==> src/rtl/irq_latch4b_pkg.sv <==
// irq_latch4b_pkg: shared state encoding, sizes and priority helper for the interrupt latch
package irq_latch4b_pkg;
  localparam int NUM_SRC = 4;
  localparam int CNT_W = 4;
  typedef enum logic [1:0] {IDLE = 2'd0, ASSERT = 2'd1, HOLD = 2'd2} state_t;
  function automatic logic [1:0] lowest_set(input logic [NUM_SRC-1:0] v);
    return v[0] ? 2'd0 : v[1] ? 2'd1 : v[2] ? 2'd2 : v[3] ? 2'd3 : 2'd0;
  endfunction
endpackage

==> src/rtl/irq_latch4b_sync_edge.sv <==
// irq_sync_edge: synchronises one active-low request and flags a falling edge or low level
module irq_sync_edge #(
  parameter int   SYNC_STAGES = 2,
  parameter logic EDGE_SEL    = 1'b1
) (
  input  logic C,
  input  logic CLR,
  input  logic IRQ_B,
  output logic set_req
);
  logic [SYNC_STAGES-1:0] sync_q, sync_d;
  logic hist_q, hist_d, s;
  always_comb begin
    s = sync_q[SYNC_STAGES-1];
    sync_d = {sync_q[SYNC_STAGES-2:0], IRQ_B};
    hist_d = s;
    set_req = EDGE_SEL ? (hist_q & ~s) : ~s;
  end
  always_ff @(posedge C or posedge CLR)
    if (CLR) begin
      sync_q <= '1;
      hist_q <= 1'b1;
    end else begin
      sync_q <= sync_d;
      hist_q <= hist_d;
    end
endmodule

==> src/rtl/irq_latch4b.sv <==
// irq_latch4b: four-source masked interrupt latch driving the KCPSM3 INTERRUPT/ACK handshake
module irq_latch4b
  import irq_latch4b_pkg::*;
#(
  parameter int         SYNC_STAGES = 2,
  parameter logic [3:0] EDGE_SEL    = 4'b1111,
  parameter logic [3:0] MASK_INIT   = 4'b0000,
  parameter int         HOLDOFF_CYC = 2
) (
  input  logic       C,
  input  logic       CLR,
  input  logic [3:0] IRQ_B,
  input  logic       MASK_WE,
  input  logic [3:0] MASK_IN,
  input  logic       W1C_WE,
  input  logic [3:0] W1C_IN,
  input  logic       INTERRUPT_ACK,
  output logic       INTERRUPT,
  output logic [1:0] VECTOR,
  output logic [3:0] STATUS,
  output logic [3:0] PENDING
);
  logic [NUM_SRC-1:0] set_req, req, ack_clr;
  logic [NUM_SRC-1:0] pending_q, pending_d, mask_q, mask_d, status_q, status_d;
  logic [CNT_W-1:0] cnt_q, cnt_d;
  logic [1:0] vector_q, vector_d;
  logic int_q, int_d;
  state_t state_q, state_d;
  for (genvar i = 0; i < NUM_SRC; i++) begin : g_src
    irq_sync_edge #(.SYNC_STAGES(SYNC_STAGES), .EDGE_SEL(EDGE_SEL[i])) u_sync (
      .C(C), .CLR(CLR), .IRQ_B(IRQ_B[i]), .set_req(set_req[i])
    );
  end
  // Once asserted, INTERRUPT is only dropped by ACK: the CPU may already be committed.
  always_comb begin
    req = pending_q & mask_q;
    state_d = state_q;
    cnt_d = cnt_q;
    int_d = int_q;
    vector_d = vector_q;
    ack_clr = '0;
    case (state_q)
      IDLE:
        if (|req) begin
          state_d = ASSERT;
          int_d = 1'b1;
          vector_d = lowest_set(req);
        end
      ASSERT:
        if (INTERRUPT_ACK) begin
          int_d = 1'b0;
          ack_clr[vector_q] = 1'b1;
          cnt_d = CNT_W'(HOLDOFF_CYC);
          state_d = (HOLDOFF_CYC == 0) ? IDLE : HOLD;
        end
      HOLD: begin
        cnt_d = cnt_q - 4'd1;
        state_d = (cnt_d <= 4'd1) ? IDLE : HOLD;
      end
      default: state_d = IDLE;
    endcase
    pending_d = (pending_q & ~(ack_clr | (W1C_WE ? W1C_IN : '0))) | set_req;
    mask_d = MASK_WE ? MASK_IN : mask_q;
    status_d = req;
  end
  always_ff @(posedge C or posedge CLR)
    if (CLR) begin
      state_q <= IDLE;
      cnt_q <= '0;
      int_q <= 1'b0;
      vector_q <= '0;
      pending_q <= '0;
      mask_q <= MASK_INIT;
      status_q <= '0;
    end else begin
      state_q <= state_d;
      cnt_q <= cnt_d;
      int_q <= int_d;
      vector_q <= vector_d;
      pending_q <= pending_d;
      mask_q <= mask_d;
      status_q <= status_d;
    end
  assign INTERRUPT = int_q;
  assign VECTOR = vector_q;
  assign STATUS = status_q;
  assign PENDING = pending_q;
endmodule

==> config.mk <==
export PLATFORM = ihp-sg13g2
export DESIGN_NAME = irq_latch4b
export DESIGN_NICKNAME = d
export VERILOG_FILES = /design/src/rtl/irq_latch4b_pkg.sv /design/src/rtl/irq_latch4b_sync_edge.sv /design/src/rtl/irq_latch4b.sv
export SDC_FILE = /design/constraint.sdc
export NUM_CORES = 1
export LEC_CHECK = 0
export CORE_UTILIZATION = 45
export CTS_BUF_LIST = sg13g2_buf_4 sg13g2_buf_8
export CTS_CLUSTER_DIAMETER = 30
export DETAILED_ROUTE_END_ITERATION = 16
export DONT_BUFFER_PORTS = 1
export PLACE_DENSITY = 0.59
export RECOVER_POWER = 25
export SYNTH_ARGS = -nofsm -noshare
export SYNTH_HDL_FRONTEND = slang
export SYNTH_SLANG_ARGS = --single-unit
==> constraint.sdc <==
create_clock -name C -period 1.1 [get_ports C]
set_input_delay 0.055 -clock C [delete_from_list [all_inputs] [get_ports C]]
set_output_delay 0.055 -clock C [all_outputs]
set_load 0.02 [all_outputs]
======== Yosys cells after proc, flatten, opt, wreduce, memory -nomap -nowiden ========
Cells that the tools add are included.
word-level totals
  logic and storage cells ................. 63
  flip-flop bits (word level) ............. 33
  output and inout bits ................... 11
cells by class
  muxes and demuxes ....................... 18
  add/sub/neg operators ................... 1
  reduce and logical (&&, ||, !) cells .... 9
  equality and inequality tests ........... 4
  order comparisons ....................... 3
  bitwise gates (word level) .............. 13
operators by type and width
  operator                                                                             count
  4-bit 2-to-1 mux                                                                     4
  2-bit 2-to-1 mux                                                                     7
  4-bit bitwise AND                                                                    2
  4-bit OR                                                                             2
  4-bit case mux with 2 select lines                                                   1
  2-bit case mux with 3 select lines                                                   1
  2-bit AND reduction                                                                  3
  1-bit bitwise AND                                                                    4
  4-bit by 1-bit less-or-equal comparator with 1-bit output, second input constant     1
  2-bit inequality test, second input constant                                         2
  1-bit NOT                                                                            4
  4-bit NOT                                                                            1
  2-bit nonzero test                                                                   2
  4-bit OR reduction                                                                   1
  4-bit by 1-bit subtractor with 4-bit output, second input constant                   1
  2-bit by 3-bit less-than comparator with 1-bit output, second input constant         1
  1-bit 2-to-1 mux                                                                     3
  3-bit AND reduction                                                                  1
  1-bit demux with 2-bit select                                                        1
  2-bit by 1-bit equality test with 1-bit output, second input constant                1
  2-bit equality test, second input constant                                           1
  2-bit by 1-bit greater-or-equal comparator with 1-bit output, second input constant  1
  2-bit zero test                                                                      1
  1-bit case mux with 2 select lines                                                   1
  1-bit logical AND                                                                    1

======== Longest topological paths before layout ========
Gate-level depths: netlist of run 1.
  word-level depth ........................ 10
  gate-level depth with buffers ........... 4

======== Cells and area by module ========
Synthesis of run 1 repeated with hierarchy kept, for this count alone.
second synthesis, totals
  cells, all modules ...................... 123
  area, all modules ....................... 2,452.9 µm²
by module, submodules not included
  module         instances  sequential area each (µm²)  cells each  area each (µm²)
  irq_latch4b    1          1,028.8                     99          1,770.7
  irq_sync_edge  4          147.0                       6           170.6

======== Worst setup path before layout of run 1 ========
No wires, ideal clock.
  path type ............................... flip-flop to flip-flop
  start point ............................. register state_q[1]
  end point ............................... register cnt_q[0]
  stages on the path, launching flop included .. 5
  period minus slack after synthesis ...... 0.733 ns
  data arrival time ....................... 0.616 ns
  path slack .............................. 0.367 ns
  cell sequence ........................... dfrbpq_1 -> buf_8 -> nor2b_1 -> xor2_1 -> and2_1
between the ends
  word-level cells in the longest chain between the ends .. 3
ends and longest elaborated chain
  item                                                                                          line               RTL
  start, declared                                                                               irq_latch4b.sv:28  state_t state_q, state_d;
  start signal, assigned                                                                        irq_latch4b.sv:76  state_q <= state_d;
  2-bit by 1-bit equality test with 1-bit output / 2-bit equality test (equally long branches)  irq_latch4b.sv:42  case (state_q)
  2-bit inequality test (no source line) / 2-bit nonzero test (equally long branches)           --
  2-bit AND reduction (no source line)                                                          --
  end signal, assigned                                                                          irq_latch4b.sv:77  cnt_q <= cnt_d;
  end, declared                                                                                 irq_latch4b.sv:25  logic [CNT_W-1:0] cnt_q, cnt_d;
Parallel ways exist; a longest one is shown, timed or not.
A chain may end at the register's enable or synchronous reset.

======== Final worst setup path of run 1 ========
  start point ............................. input port W1C_WE
  end point ............................... register pending_q[3] (netlist: PENDING[3])
between the ends
  word-level cells in the longest chain between the ends .. 5
ends and longest elaborated chain
  item                  line               RTL
  start, declared       irq_latch4b.sv:15  input logic W1C_WE,
  4-bit 2-to-1 mux      irq_latch4b.sv:62  pending_d = (pending_q & ~(ack_clr | (W1C_WE ? W1C_IN : '0))) | set_req;
  4-bit OR              irq_latch4b.sv:62
  4-bit NOT             irq_latch4b.sv:62
  4-bit bitwise AND     irq_latch4b.sv:62
  4-bit OR              irq_latch4b.sv:62
  via pending_d[3]      irq_latch4b.sv:24  logic [NUM_SRC-1:0] pending_q, pending_d, mask_q, mask_d, status_q, status_d;
  end signal, assigned  irq_latch4b.sv:80  pending_q <= pending_d;
  end, declared         irq_latch4b.sv:24
The timed path passes the listed nets, and every way through them passes these cells.

==> load_flow_metrics.sql, run 1 <==
INSERT INTO impl_metrics (metric_group, metric, value, unit) VALUES
('status', 'run_status', 'finished, final reports clean', ''),
('yosys', 'synthTopCellsByArea', 'dfrbpq_1 68%, nand2b_1 3.5%, nand2_1 3.4%', ''),
('placement', 'dpl.hpwl', '2.55', 'mm'),
('grt', 'grt_use_total', '5.15', '%'),
('sta', 'post-route-period-util', '83.1', '%'),
('finish', 'filler_cell_count', '253', ''),
('die', 'pin_count', '28', ''),
('setup_path', 'number_of_buffers_and_inverters_on_the_critical_path', '2', ''),
('setup_path', 'path_cells', 'dlygate4sd3_1, nand2_1, dlygate4sd3_1, nand2_1, o21ai_1', ''),
('setup_path', 'critPathCaptureType', 'flip-flop', ''),
('finish', 'finalNetCount', '162', ''),
('drt', 'drt-total-wl', '3.70', 'mm'),
('yosys', 'synth.top_cell.area_share', '68.3', '%'),
('drt', 'avgViaCountPerCell', '5.92', ''),
('sta', 'tightestPinTransition', '0.222', 'ns'),
('cts', 'insertion_delay', '0.22', 'ns'),
('setup_path', 'worst_reg2reg_path_depth', '3', ''),
('yosys', 'yosys_most_used_dff', 'dfrbpq_1', ''),
('yosys', 'syn_avg_cell_area', '21.1', 'um2'),
('drt', 'routed_wire_length_per_instance', '24.6', 'um'),
('drt', 'detail_route.drc_violations', '0', ''),
('sta', 'fin_tns_setup', '0', 'ns'),
('yosys', 'synthDominantAreaCellType', 'dfrbpq_1', ''),
('pwr', 'power.density', '1100', 'mW/mm2'),
('yosys', 'most_used_standard_cells_in_the_synthesized_netlist', '33 x dfrbpq_1, 11 x nand2_1, 10 x inv_1', ''),
('sta', 'number_of_max_fanout_violations_in_the_final_report', '0', ''),
('setup_path', 'r2r_slack', '0.28', 'ns'),
('cts', 'cts-root-to-sink-buffers', '2', ''),
('sta', 'timing.final.crit_period', '0.914', 'ns'),
('yosys', 'synthCells', '112', ''),
('setup_path', 'critPathArrivalTime', '1.01', 'ns'),
('grt', 'antenna_found_initial', '0', ''),
('sta', 'grt_setup_unrepaired', 'false', ''),
('job', 'drv.max_cap_violation_count', '0', ''),
('grt', 'largest_net_degree_at_the_start_of_global_routing', '9', ''),
('sta', 'finalSetupViolCount', '0', ''),
('sta', 'finalMaxSlewViolations', '0', ''),
('grt', 'grt_pass1_wl', '6.03', 'mm'),
('cts', 'tritoncts', 'built', ''),
('cts', 'post_cts.resized_instances', '0', ''),
('grt', 'grt_pass1_vias', '958', ''),
('pwr', 'leakage', '147', 'nW'),
('die', 'core_area', '0.00490', 'mm2'),
('sta', 'achievable-frequency', '1090', 'MHz'),
('worst_hold_path', 'hold_path.startpoint', 'INTERRUPT_ACK', ''),
('grt', 'grt_overflow_total', '0', ''),
('setup_path', 'worst_ep_required_time', '1.20', 'ns'),
('placement', 'gp_congestion', '0.474', ''),
('yosys', 'synth.ff_latch_count', '33', ''),
('placement', 'placement.cell_area', '0.00238', 'mm2'),
('cts', 'cts-root-buf', 'buf_4', ''),
('drt', 'drt_first_iter_violations', '40', ''),
('setup_path', 'critPathTopFamily', 'buffers and inverters', ''),
('yosys', 'ys_seq_area_share', '68.3', '%'),
('cts', 'cts.sinks', '33', ''),
('setup_path', 'critPathMaxStageDelay', '0.40', 'ns'),
('sta', 'hold_viol_final', '0', ''),
('setup_path', 'criticalPathCategory', 'in -> reg', ''),
('cts', 'numCtsBuffers', '9', ''),
('finish', 'synthToLayoutAreaGrowth', '20.2', '%'),
('setup_path', 'reg2reg_to', 'PENDING[0]$_DFF_PP0_', ''),
('die', 'die_width', '108', 'um'),
('die', 'starting_density_of_the_core', '48.3', '%'),
('setup_path', 'standard_cell_with_the_maximum_stage_delay_on_the_critical_path', 'dlygate4sd3_1', ''),
('cts', 'level_count_of_the_clock_h_tree', '3', ''),
('worst_hold_path', 'holdCritPathClass', 'in -> reg', ''),
('setup_path', 'worst-path-max-fanout', '4', ''),
('drt', 'num_vias', '888', ''),
('die', 'floorplan.die.height', '108', 'um'),
('cts', 'cts_setup_buffers', '0', ''),
('die', 'rows', '18', '');
report_power, final:
group	internal, mW	total [mW]	switching [mW]
registers	1.88	2.08	0.199
clock network	0.318	0.616	0.298
logic	0.229	0.438	0.209
total	2.43	3.13	0.706
stage by stage:
stage	hold slack, ns	setup WS, ns	util [%]	std cells	power, mW
after floorplan	0.106	0.265	-	112	2.39
after global placement	0.109	0.297	48.6	116	2.48
after detailed placement	0.108	0.274	48.6	116	2.48
after CTS	0.0237	0.189	58.1	150	3.16
after global routing	0.0219	0.155	58.0	150	3.28
final	0.0229	0.186	58.0	150	3.13
cells in the final DEF, fill, tap and decap left out, types with 5 or more instances in the layout:
master,synthesis,routed
nand2_1,11,11
o21ai_1,8,8
dfrbpq_1,33,33
a21oi_1,6,6
dlygate4sd3_1,0,18
nor3_1,6,6
buf_4,0,9
nand2b_1,9,9
and2_1,7,7
inv_1,10,17
a22oi_1,5,5
kinds of logic (layout without fill, tap and decap cells):
group	count (synthesis)	in the layout	share of synthesized area [%]
simple gates	41	41	15.3
flops	33	33	68.3
compound gates	21	21	8.81
buf+inv	11	49	3.30
mux	4	4	3.07
xor+xnor	2	2	1.23
area by class of cell:
| type | instances | area (um2) | area share (%) |
|---|---|---|---|
| Inverter | 10 | 54.4 | 1.91 |
| Multi-Input combinational cell | 68 | 671 | 23.6 |
| Clock inverter | 7 | 38.1 | 1.34 |
| Sequential cell | 33 | 1620 | 56.9 |
| Timing Repair Buffer | 23 | 332 | 11.7 |
| Clock buffer | 9 | 131 | 4.59 |
timing repair:
item | in CTS | in global routing
hold endpoints to repair | 13 | 0
setup endpoints to repair | 0 | 0
hold buffers | 18 | 0
flip-flops by register name, indices dropped and copies added (netlist names):
name,flops
cnt_q,4
PENDING,4
state_q,2
VECTOR,2
mask_q,4
STATUS,4
g_src.u_sync.sync_q,8
g_src.u_sync.hist_q,4
INTERRUPT,1
routing by layer:
| layer | vias to the layer above | GRT usage, % | wire (um) |
|---|---|---|---|
| Metal3 | 9 | 8.08 | 1670 |
| Metal2 | 403 | 13.1 | 1980 |
| Metal1 | 476 | - | - |
| Metal5 | - | 0 | 0 |
| Metal4 | 0 | 0 | 44 |
worst max path at each step:
stage	startpoint	end	depth (start not counted)
floorplan	CLR	INTERRUPT$_DFFE_PP0P_	1
global placement	state_q[0]$_DFFE_PP0P_	PENDING[0]$_DFF_PP0_	3
detailed placement	state_q[0]$_DFFE_PP0P_	PENDING[0]$_DFF_PP0_	3
CTS	W1C_WE	PENDING[3]$_DFF_PP0_	5
global route	W1C_WE	PENDING[3]$_DFF_PP0_	5
finish	W1C_WE	PENDING[3]$_DFF_PP0_	5
Power figures use the tool's default switching activity.
==> run 2, diff against run 1 <==
--- a/config.mk
+++ b/config.mk
@@ -10,7 +10,7 @@
 export CTS_CLUSTER_DIAMETER = 30
 export DETAILED_ROUTE_END_ITERATION = 16
 export DONT_BUFFER_PORTS = 1
-export PLACE_DENSITY = 0.59
+export PLACE_DENSITY = 0.62
 export RECOVER_POWER = 25
 export SYNTH_ARGS = -nofsm -noshare
 export SYNTH_HDL_FRONTEND = slang
==> constraint.sdc (replaced) <==
create_clock -name C -period 0.8 [get_ports C]
set_input_delay 0.04 -clock C [delete_from_list [all_inputs] [get_ports C]]
set_output_delay 0.04 -clock C [all_outputs]
set_load 0.02 [all_outputs]
==> run 2 against run 1 <==
  * Via count increased by 2.6%
  * Combinational power increased by 84%
  * Power increased by 41%
  * Sequential cell count unchanged
  * Critical path depth decreased by 1
  * Setup slack got worse by 0.13 ns
  * Critical path type is now reg -> reg
  * Critical endpoint is now cnt_q[2]$_DFFE_PP0P_
  * Highest routed layer unchanged
==> load_flow_metrics.sql, run 2 (synthesized netlist as in run 1, its figures left out) <==
INSERT INTO impl_metrics (metric_group, metric, value, unit) VALUES
('setup_path', 'critical_path.reg2reg.startpoint', 'state_q[1]$_DFFE_PP0P_', ''),
('setup_path', 'timing.critical_path.from_type', 'flip-flop', ''),
('job', 'drv.max_cap_violation_count', '0', ''),
('setup_path', 'worst-path-max-fanout', '7', ''),
('finish', 'multi_input_combinational_cell_area', '702', 'um2'),
('placement', 'dpl.hpwl', '2.70', 'mm'),
('sta', 'fin_tns_setup', '0', 'ns'),
('die', 'rows', '18', ''),
('drt', 'detail_route.drc_violations', '0', ''),
('setup_path', 'path_cells', 'buf_4, nand2b_2, a21oi_1, nor3_2', ''),
('finish', 'max_flop_register', 'g_src.u_sync.sync_q', ''),
('cts', 'numCtsBuffers', '9', ''),
('setup_path', 'criticalPathCategory', 'reg -> reg', ''),
('die', 'die_width', '108', 'um'),
('status', 'run_status', 'finished, final reports clean', ''),
('finish', 'non_filler_instance_count_after_layout', '159', ''),
('setup_path', 'worst_reg2reg_path_depth', '4', ''),
('drt', 'num_vias', '911', ''),
('grt', 'grt_pass1_wl', '6.06', 'mm'),
('setup_path', 'critPathArrivalTime', '0.83', 'ns'),
('placement', 'gp_congestion', '0.477', ''),
('cts', 'level_count_of_the_clock_h_tree', '3', ''),
('cts', 'cts-root-buf', 'buf_4', ''),
('die', 'floorplan.die.height', '108', 'um'),
('sta', 'number_of_max_fanout_violations_in_the_final_report', '0', ''),
('setup_path', 'critPathTopFamily', 'simple AND/OR/NAND/NOR gates', ''),
('cts', 'insertion_delay', '0.22', 'ns'),
('grt', 'grt_use_total', '5.16', '%'),
('cts', 'path_clk_slew', '0.04', 'ns'),
('sta', 'achievable-frequency', '1340', 'MHz'),
('placement', 'placedCellCount', '125', ''),
('worst_hold_path', 'holdCritPathClass', 'in -> reg', ''),
('setup_path', 'critPathMaxStageDelay', '0.20', 'ns'),
('sta', 'final.setup_skew', '0.00389', 'ns'),
('drt', 'dr.pass1.iters', '4', ''),
('cts', 'cts.sinks', '33', ''),
('pwr', 'power.ir.vdd_worst', '7.03', 'mV'),
('drt', 'wl_metal4', '134', 'um'),
('sta', 'finalMaxSlewViolations', '0', ''),
('finish', 'layout-drive-gt1-share', '12.6', '%'),
('pwr', 'power.density', '1500', 'mW/mm2'),
('placement', 'io_buffers', '0', ''),
('finish', 'layout.cells.most_common_list', '32 x dfrbpq_1, 17 x inv_1, 17 x dlygate4sd3_1, 12 x buf_1', ''),
('grt', 'grt_overflow_total', '0', ''),
('grt', 'antenna_found_initial', '0', ''),
('drt', 'remaining_antenna_violation_count_after_routing', '0', ''),
('finish', 'sequential_cell_area', '0.00162', 'mm2'),
('die', 'die_area', '0.0116', 'mm2'),
('finish', 'max_ffs_per_register', '8', ''),
('grt', 'largest_net_degree_at_the_start_of_global_routing', '9', ''),
('finish', 'most_frequent_standard_cell_in_the_layout_excluding_fill_and_tap_cells', 'dfrbpq_1', ''),
('die', 'pin_count', '28', ''),
('setup_path', 'worst_ep_required_time', '0.89', 'ns'),
('drt', 'drt-total-wl', '3.87', 'mm'),
('finish', 'diode_count', '0', ''),
('drt', 'routed_wire_length_per_instance', '24.4', 'um'),
('setup_path', 'critPathCaptureType', 'flip-flop', ''),
('cts', 'tritoncts', 'built', ''),
('finish', 'finalNetCount', '171', ''),
('drt', 'avgViaCountPerCell', '5.73', ''),
('setup_path', 'r2r_slack', '0.06', 'ns'),
('die', 'starting_density_of_the_core', '48.3', '%'),
('sta', 'timing.slew.headroom', '91.6', '%'),
('cts', 'cts-root-to-sink-buffers', '2', ''),
('worst_hold_path', 'hold_path.startpoint', 'INTERRUPT_ACK', ''),
('die', 'well_tap_count', '0', ''),
('sta', 'tightestPinTransition', '0.211', 'ns'),
('die', 'core_area', '0.00490', 'mm2'),
('sta', 'timing.final.crit_period', '0.744', 'ns'),
('setup_path', 'standard_cell_with_the_maximum_stage_delay_on_the_critical_path', 'dfrbpq_2', ''),
('drt', 'drt_first_iter_violations', '50', ''),
('worst_hold_path', 'min_delay_path_depth', '3', ''),
('sta', 'post-route-period-util', '93.0', '%'),
('worst_hold_path', 'worstHoldEndpoint', 'INTERRUPT$_DFFE_PP0P_', ''),
('setup_path', 'number_of_buffers_and_inverters_on_the_critical_path', '1', ''),
('drt', 'detail_route_metal3_wl', '1.68', 'mm'),
('pwr', 'leakage', '142', 'nW'),
('sta', 'grt_setup_unrepaired', 'false', ''),
('setup_path', 'cp_num_cells', '4', ''),
('setup_path', 'reg2reg_to', 'cnt_q[2]$_DFFE_PP0P_', ''),
('finish', 'filler_cell_count', '247', ''),
('sta', 'hold_viol_final', '0', ''),
('drt', 'routedLengthmetal2', '2.06', 'mm'),
('grt', 'grt_pass1_vias', '981', ''),
('sta', 'finalSetupViolCount', '0', ''),
('finish', 'synthToLayoutAreaGrowth', '24.5', '%');
run 2: layout make-up:
| type | count | share of cell area [%] |
|---|---|---|
| clock buffers | 9 | 4.43 |
| clock inverters | 7 | 1.29 |
| inverters | 10 | 1.85 |
| multi-input cells | 68 | 23.8 |
| flip-flops and latches | 33 | 54.9 |
| repair buffers | 32 | 13.7 |
run 2: power by group:
| part | switching (mW) | internal (mW) | total, mW |
|---|---|---|---|
| sequential | 0.193 | 2.59 | 2.78 |
| clock | 0.387 | 0.437 | 0.825 |
| combinational | 0.419 | 0.385 | 0.805 |
| total | 1.00 | 3.41 | 4.41 |
run 2: routing by layer:
metal	up-vias	share of wire, %	GRT usage, %
Metal1	496	-	-
Metal2	393	53	12.8
Metal3	22	43	7.98
Metal4	0	3.5	0.468
Metal5	-	0	0
run 2: what timing repair did:
| item | 4_1_cts | 5_1_grt |
|---|---|---|
| hold endpoints to repair | 14 | 1 |
| setup buffers | 0 | 1 |
| endpoints found under the setup margin | 0 | 7 |
| hold buffers | 16 | 1 |
| gates resized for setup | 0 | 8 |
run 2: worst reg2reg max path, stage delays in order (launching register included):
cell and delay, ns:
dfrbpq_2 0.20, buf_4 0.11, nand2b_2 0.11, a21oi_1 0.09, nor3_2 0.10
run 2: worst max path at each step:
stage,slack (ns),start,end
after global routing,0.007,state_q[1]$_DFFE_PP0P_,cnt_q[3]$_DFFE_PP0P_
final,0.06,state_q[1]$_DFFE_PP0P_,cnt_q[2]$_DFFE_PP0P_
after CTS,0.01,state_q[1]$_DFFE_PP0P_,PENDING[3]$_DFF_PP0_
after global placement,0.03,state_q[1]$_DFFE_PP0P_,PENDING[3]$_DFF_PP0_
after floorplan,0.07,state_q[1]$_DFFE_PP0P_,cnt_q[0]$_DFFE_PP0P_
after detailed placement,0.02,state_q[0]$_DFFE_PP0P_,PENDING[3]$_DFF_PP0_
run 2: per-stage QoR:
step | util, % | hold WS, ns | cell area, um2 | setup WS (ns) | power [mW]
2_1_floorplan | - | 0.0908 | 2370 | 0.0672 | 3.29
3_3_place_gp | 50.0 | 0.0944 | 2450 | 0.0284 | 3.46
3_5_place_dp | 50.0 | 0.0917 | 2450 | 0.0239 | 3.48
4_1_cts | 58.7 | 0.00771 | 2880 | 0.0134 | 4.36
5_1_grt | 60.1 | 0.0210 | 2950 | 0.00727 | 4.62
6_report | 60.1 | 0.0198 | 2950 | 0.0560 | 4.41
==> run 3, diff against run 2 <==
--- a/config.mk
+++ b/config.mk
@@ -5,12 +5,13 @@
 export SDC_FILE = /design/constraint.sdc
 export NUM_CORES = 1
 export LEC_CHECK = 0
+export ABC_AREA = 1
 export CORE_UTILIZATION = 45
 export CTS_BUF_LIST = sg13g2_buf_4 sg13g2_buf_8
 export CTS_CLUSTER_DIAMETER = 30
 export DETAILED_ROUTE_END_ITERATION = 16
 export DONT_BUFFER_PORTS = 1
-export PLACE_DENSITY = 0.62
+export PLACE_DENSITY = 0.59
 export RECOVER_POWER = 25
 export SYNTH_ARGS = -nofsm -noshare
 export SYNTH_HDL_FRONTEND = slang
==> constraint.sdc (replaced) <==
create_clock -name C -period 0.94 [get_ports C]
set_input_delay 0.047 -clock C [delete_from_list [all_inputs] [get_ports C]]
set_output_delay 0.047 -clock C [all_outputs]
set_load 0.02 [all_outputs]
==> run 3 against run 2 <==
  * Area after synthesis down 0.77%
  * Synthesized cell count rose by 6.3%
  * Critical path depth fell by 1
  * Sequential power shrank 14%
  * Utilization is 0.27 points lower
  * Via count fell by 4.9%
  * First-iteration DRC count is 12% lower
  * Non-clock buffer count is 4 lower
  * Cell count increased by 2.5%
  * Hold slack gained 0.039 ns
  * Clock-buffer cell count unchanged
  * Wire length down 7.5%
  * Largest cell class unchanged
  * Highest routed layer unchanged
==> load_flow_metrics.sql, run 3 <==
INSERT INTO impl_metrics (metric_group, metric, value, unit) VALUES
('drt', 'routed_wire_length_per_instance', '22.0', 'um'),
('pwr', 'net-switching-power', '0.821', 'mW'),
('yosys', 'dominant_combinational_cell_family_by_area_after_synthesis', 'simple AND/OR/NAND/NOR gates', ''),
('finish', 'layout-drive-gt1-share', '14.1', '%'),
('die', 'floorplan.die.height', '107', 'um'),
('finish', 'max_ffs_per_register', '8', ''),
('cts', 'insertion_delay', '0.22', 'ns'),
('setup_path', 'timing.critical_path.from_type', 'input pin', ''),
('sta', 'tightestPinTransition', '0.218', 'ns'),
('status', 'run_status', 'finished, final reports clean', ''),
('finish', 'synthToLayoutAreaGrowth', '24.1', '%'),
('sta', 'grt_setup_unrepaired', 'false', ''),
('drt', 'avgViaCountPerCell', '5.31', ''),
('die', 'rows', '18', ''),
('grt', 'largest_net_degree_at_the_start_of_global_routing', '9', ''),
('placement', 'detailedPlace.worstSlack', '0.193', 'ns'),
('drt', 'remaining_antenna_violation_count_after_routing', '0', ''),
('setup_path', 'criticalPathCategory', 'in -> reg', ''),
('drt', 'drt_first_iter_violations', '44', ''),
('pwr', 'cellInternalPower', '2.83', 'mW'),
('setup_path', 'worst-path-max-fanout', '1', ''),
('sta', 'timing.slew.headroom', '91.3', '%'),
('yosys', 'synthDominantAreaCellType', 'dfrbpq_1', ''),
('cts', 'cts-root-buf', 'buf_4', ''),
('grt', 'grt_pass1_wl', '5.64', 'mm'),
('sta', 'number_of_max_fanout_violations_in_the_final_report', '0', ''),
('finish', 'multi_input_combinational_cell_area', '624', 'um2'),
('die', 'die_width', '107', 'um'),
('finish', 'most_frequent_standard_cell_in_the_layout_excluding_fill_and_tap_cells', 'dfrbpq_1', ''),
('die', 'starting_density_of_the_core', '48.2', '%'),
('cts', 'path_clk_slew', '0.04', 'ns'),
('pwr', 'p_total', '3.65', 'mW'),
('setup_path', 'worst_ep_required_time', '1.04', 'ns'),
('sta', 'finalWorstSetupSlack', '0.139', 'ns'),
('sta', 'holdWs', '0.0588', 'ns'),
('cts', 'numCtsBuffers', '9', ''),
('drt', 'dr.pass1.iters', '4', ''),
('yosys', 'post_synth_and_or_nand_nor_area_fraction', '18.9', '%'),
('die', 'pin_count', '28', ''),
('cts', 'cts-root-to-sink-buffers', '2', ''),
('yosys', 'syn_avg_cell_area', '19.7', 'um2'),
('die', 'die_area', '0.0115', 'mm2'),
('yosys', 'most_used_standard_cells_in_the_synthesized_netlist', '33 x dfrbpq_1, 22 x nand2_1, 15 x inv_1', ''),
('finish', 'max_flop_register', 'g_src.u_sync.sync_q', ''),
('grt', 'grt_pass1_vias', '906', ''),
('job', 'drv.max_cap_violation_count', '0', ''),
('pwr', 'leakage', '140', 'nW'),
('grt', 'grt_overflow_total', '0', ''),
('cts', 'level_count_of_the_clock_h_tree', '3', ''),
('sta', 'post-route-period-util', '85.3', '%'),
('yosys', 'yosys_most_used_dff', 'dfrbpq_1', ''),
('finish', 'diode_count', '0', ''),
('finish', 'filler_cell_count', '251', ''),
('yosys', 'synthDistinctLibCells', '18', ''),
('sta', 'timing.final.crit_period', '0.801', 'ns'),
('yosys', 'synth-xor-area-share', '0.618', '%'),
('yosys', 'synthMuxAreaShare', '3.09', '%'),
('sta', 'finalSetupViolCount', '0', ''),
('drt', 'num_vias', '866', ''),
('finish', 'layout.cells.most_common_list', '33 x dfrbpq_1, 22 x nand2_1, 22 x inv_1, 17 x dlygate4sd3_1', ''),
('die', 'core_area', '0.00487', 'mm2'),
('setup_path', 'critPathArrivalTime', '0.91', 'ns'),
('pwr', 'pwr-share-seq', '65.4', '%'),
('drt', 'detail_route.drc_violations', '0', ''),
('pwr', 'power.ir.vdd_worst', '13.9', 'mV'),
('yosys', 'synthesized_area', '0.00235', 'mm2'),
('sta', 'hold_viol_final', '0', ''),
('grt', 'antenna_found_initial', '0', ''),
('yosys', 'synth.ff_latch_count', '33', ''),
('yosys', 'postSynthNetCount', '136', ''),
('yosys', 'synthTopCellsByArea', 'dfrbpq_1 69%, nand2_1 6.8%, nand2_2 3.7%', ''),
('yosys', 'synthesis.yosys.warnings', '1', ''),
('setup_path', 'critPathCaptureType', 'flip-flop', ''),
('sta', 'achievable-frequency', '1250', 'MHz'),
('placement', 'io_buffers', '0', ''),
('pwr', 'switching_share', '22.5', '%'),
('yosys', 'synthCells', '119', ''),
('pwr', 'clock_power_share', '19.3', '%'),
('placement', 'gp_congestion', '0.475', ''),
('cts', 'cts.sinks', '33', ''),
('finish', 'finalNetCount', '175', ''),
('finish', 'sequential_cell_area', '0.00162', 'mm2'),
('placement', 'dpl.hpwl', '2.57', 'mm'),
('die', 'well_tap_count', '0', ''),
('yosys', 'compound_gate_portion_of_the_synthesized_area', '3.94', '%'),
('pwr', 'comb_power_share', '15.3', '%'),
('sta', 'finalMaxSlewViolations', '0', ''),
('yosys', 'ys_seq_area_share', '68.9', '%'),
('sta', 'final.setup_skew', '0.00241', 'ns'),
('worst_hold_path', 'holdCritPathClass', 'in -> reg', ''),
('pwr', 'power.density', '1250', 'mW/mm2'),
('drt', 'drt-total-wl', '3.58', 'mm'),
('cts', 'cts_setup_buffers', '0', ''),
('yosys', 'synth.top_cell.area_share', '68.9', '%'),
('sta', 'fin_tns_setup', '0', 'ns'),
('yosys', 'post-synth-top-count-cell', 'dfrbpq_1', ''),
('cts', 'tritoncts', 'built', ''),
('grt', 'grt_use_total', '4.83', '%');
[run 3: cell count changes in the layout (fill, tap and decap cells not counted), sizes merged, moves of 5 or more]
cell,previous run,this run
nand2,11,30
nor2,2,10
inv,17,25
buf,24,19
and2,7,0
[run 3: stage by stage]
stage / cells / utilization (%) / cell area (um2)
after floorplan: 119 / - / 2350
after global placement: 129 / 50.7 / 2470
after detailed placement: 129 / 50.7 / 2470
after CTS: 163 / 60.3 / 2930
after global routing: 163 / 59.9 / 2910
final: 163 / 59.9 / 2910
[run 3: worst max-delay path, stage by stage]
cell	delay, ns
dlygate4sd3_1	0.36
mux2_1	0.12
dlygate4sd3_1	0.38
[run 3: cells by family (layout without fill, tap and decap cells)]
logic type,Yosys count,in the layout
and+or+nand+nor,53,53
muxes,4,4
AOI/OAI and AO/OA,10,10
DFF,33,33
xor gates and xnor gates,1,1
buffers and inverters,18,62
[run 3: layout make-up]
type | instances | share of cell area, %
clock inverter | 7 | 1.31
inverter | 18 | 3.67
timing repair buffer | 28 | 13.6
multi-input combinational | 68 | 21.4
clock buffer | 9 | 4.48
sequential | 33 | 55.5
[run 3: path summary, 6_finish.rpt]
path                                                     startpoint                                  end  slack [ns]  cells after the start
worst max register to register                mask_q[3]$_DFFE_PP0P_                mask_q[3]$_DFFE_PP0P_        0.14                      2
max in group asynchronous                                       CLR                 PENDING[3]$_DFF_PP0_        0.44                      3
worst max-delay path                                     MASK_IN[3]                mask_q[3]$_DFFE_PP0P_        0.14                      3
min in group asynchronous                                       CLR  g_src[3].u_sync.sync_q[1]$_DFF_PP1_        0.09                      1
worst min-delay path                                  INTERRUPT_ACK                 cnt_q[3]$_DFFE_PP0P_        0.06                      3
worst min register to register  g_src[3].u_sync.sync_q[0]$_DFF_PP1_  g_src[3].u_sync.sync_q[1]$_DFF_PP1_        0.19                      0
[run 3: power groups by stage]
stage	logic, mW	registers, mW	clock network (mW)
floorplan	0.359	2.39	0
finish	0.557	2.38	0.706
CTS	0.563	2.39	0.727
detailed placement	0.497	2.41	0
global route	0.620	2.41	0.791
global placement	0.487	2.40	0
[run 3: routing by layer]
layer	track usage [%]	wire length (um)	up-vias
Metal1	-	-	485
Metal3	6.29	1420	10
Metal2	14.0	2150	371
Metal4	0	21	0
Metal5	0	0	-
[run 3: timing repair]
action	4_1_cts	5_1_grt
setup endpoints to repair	0	1
resized for setup	0	1
hold buffers	18	0
endpoints found under the hold margin	13	0
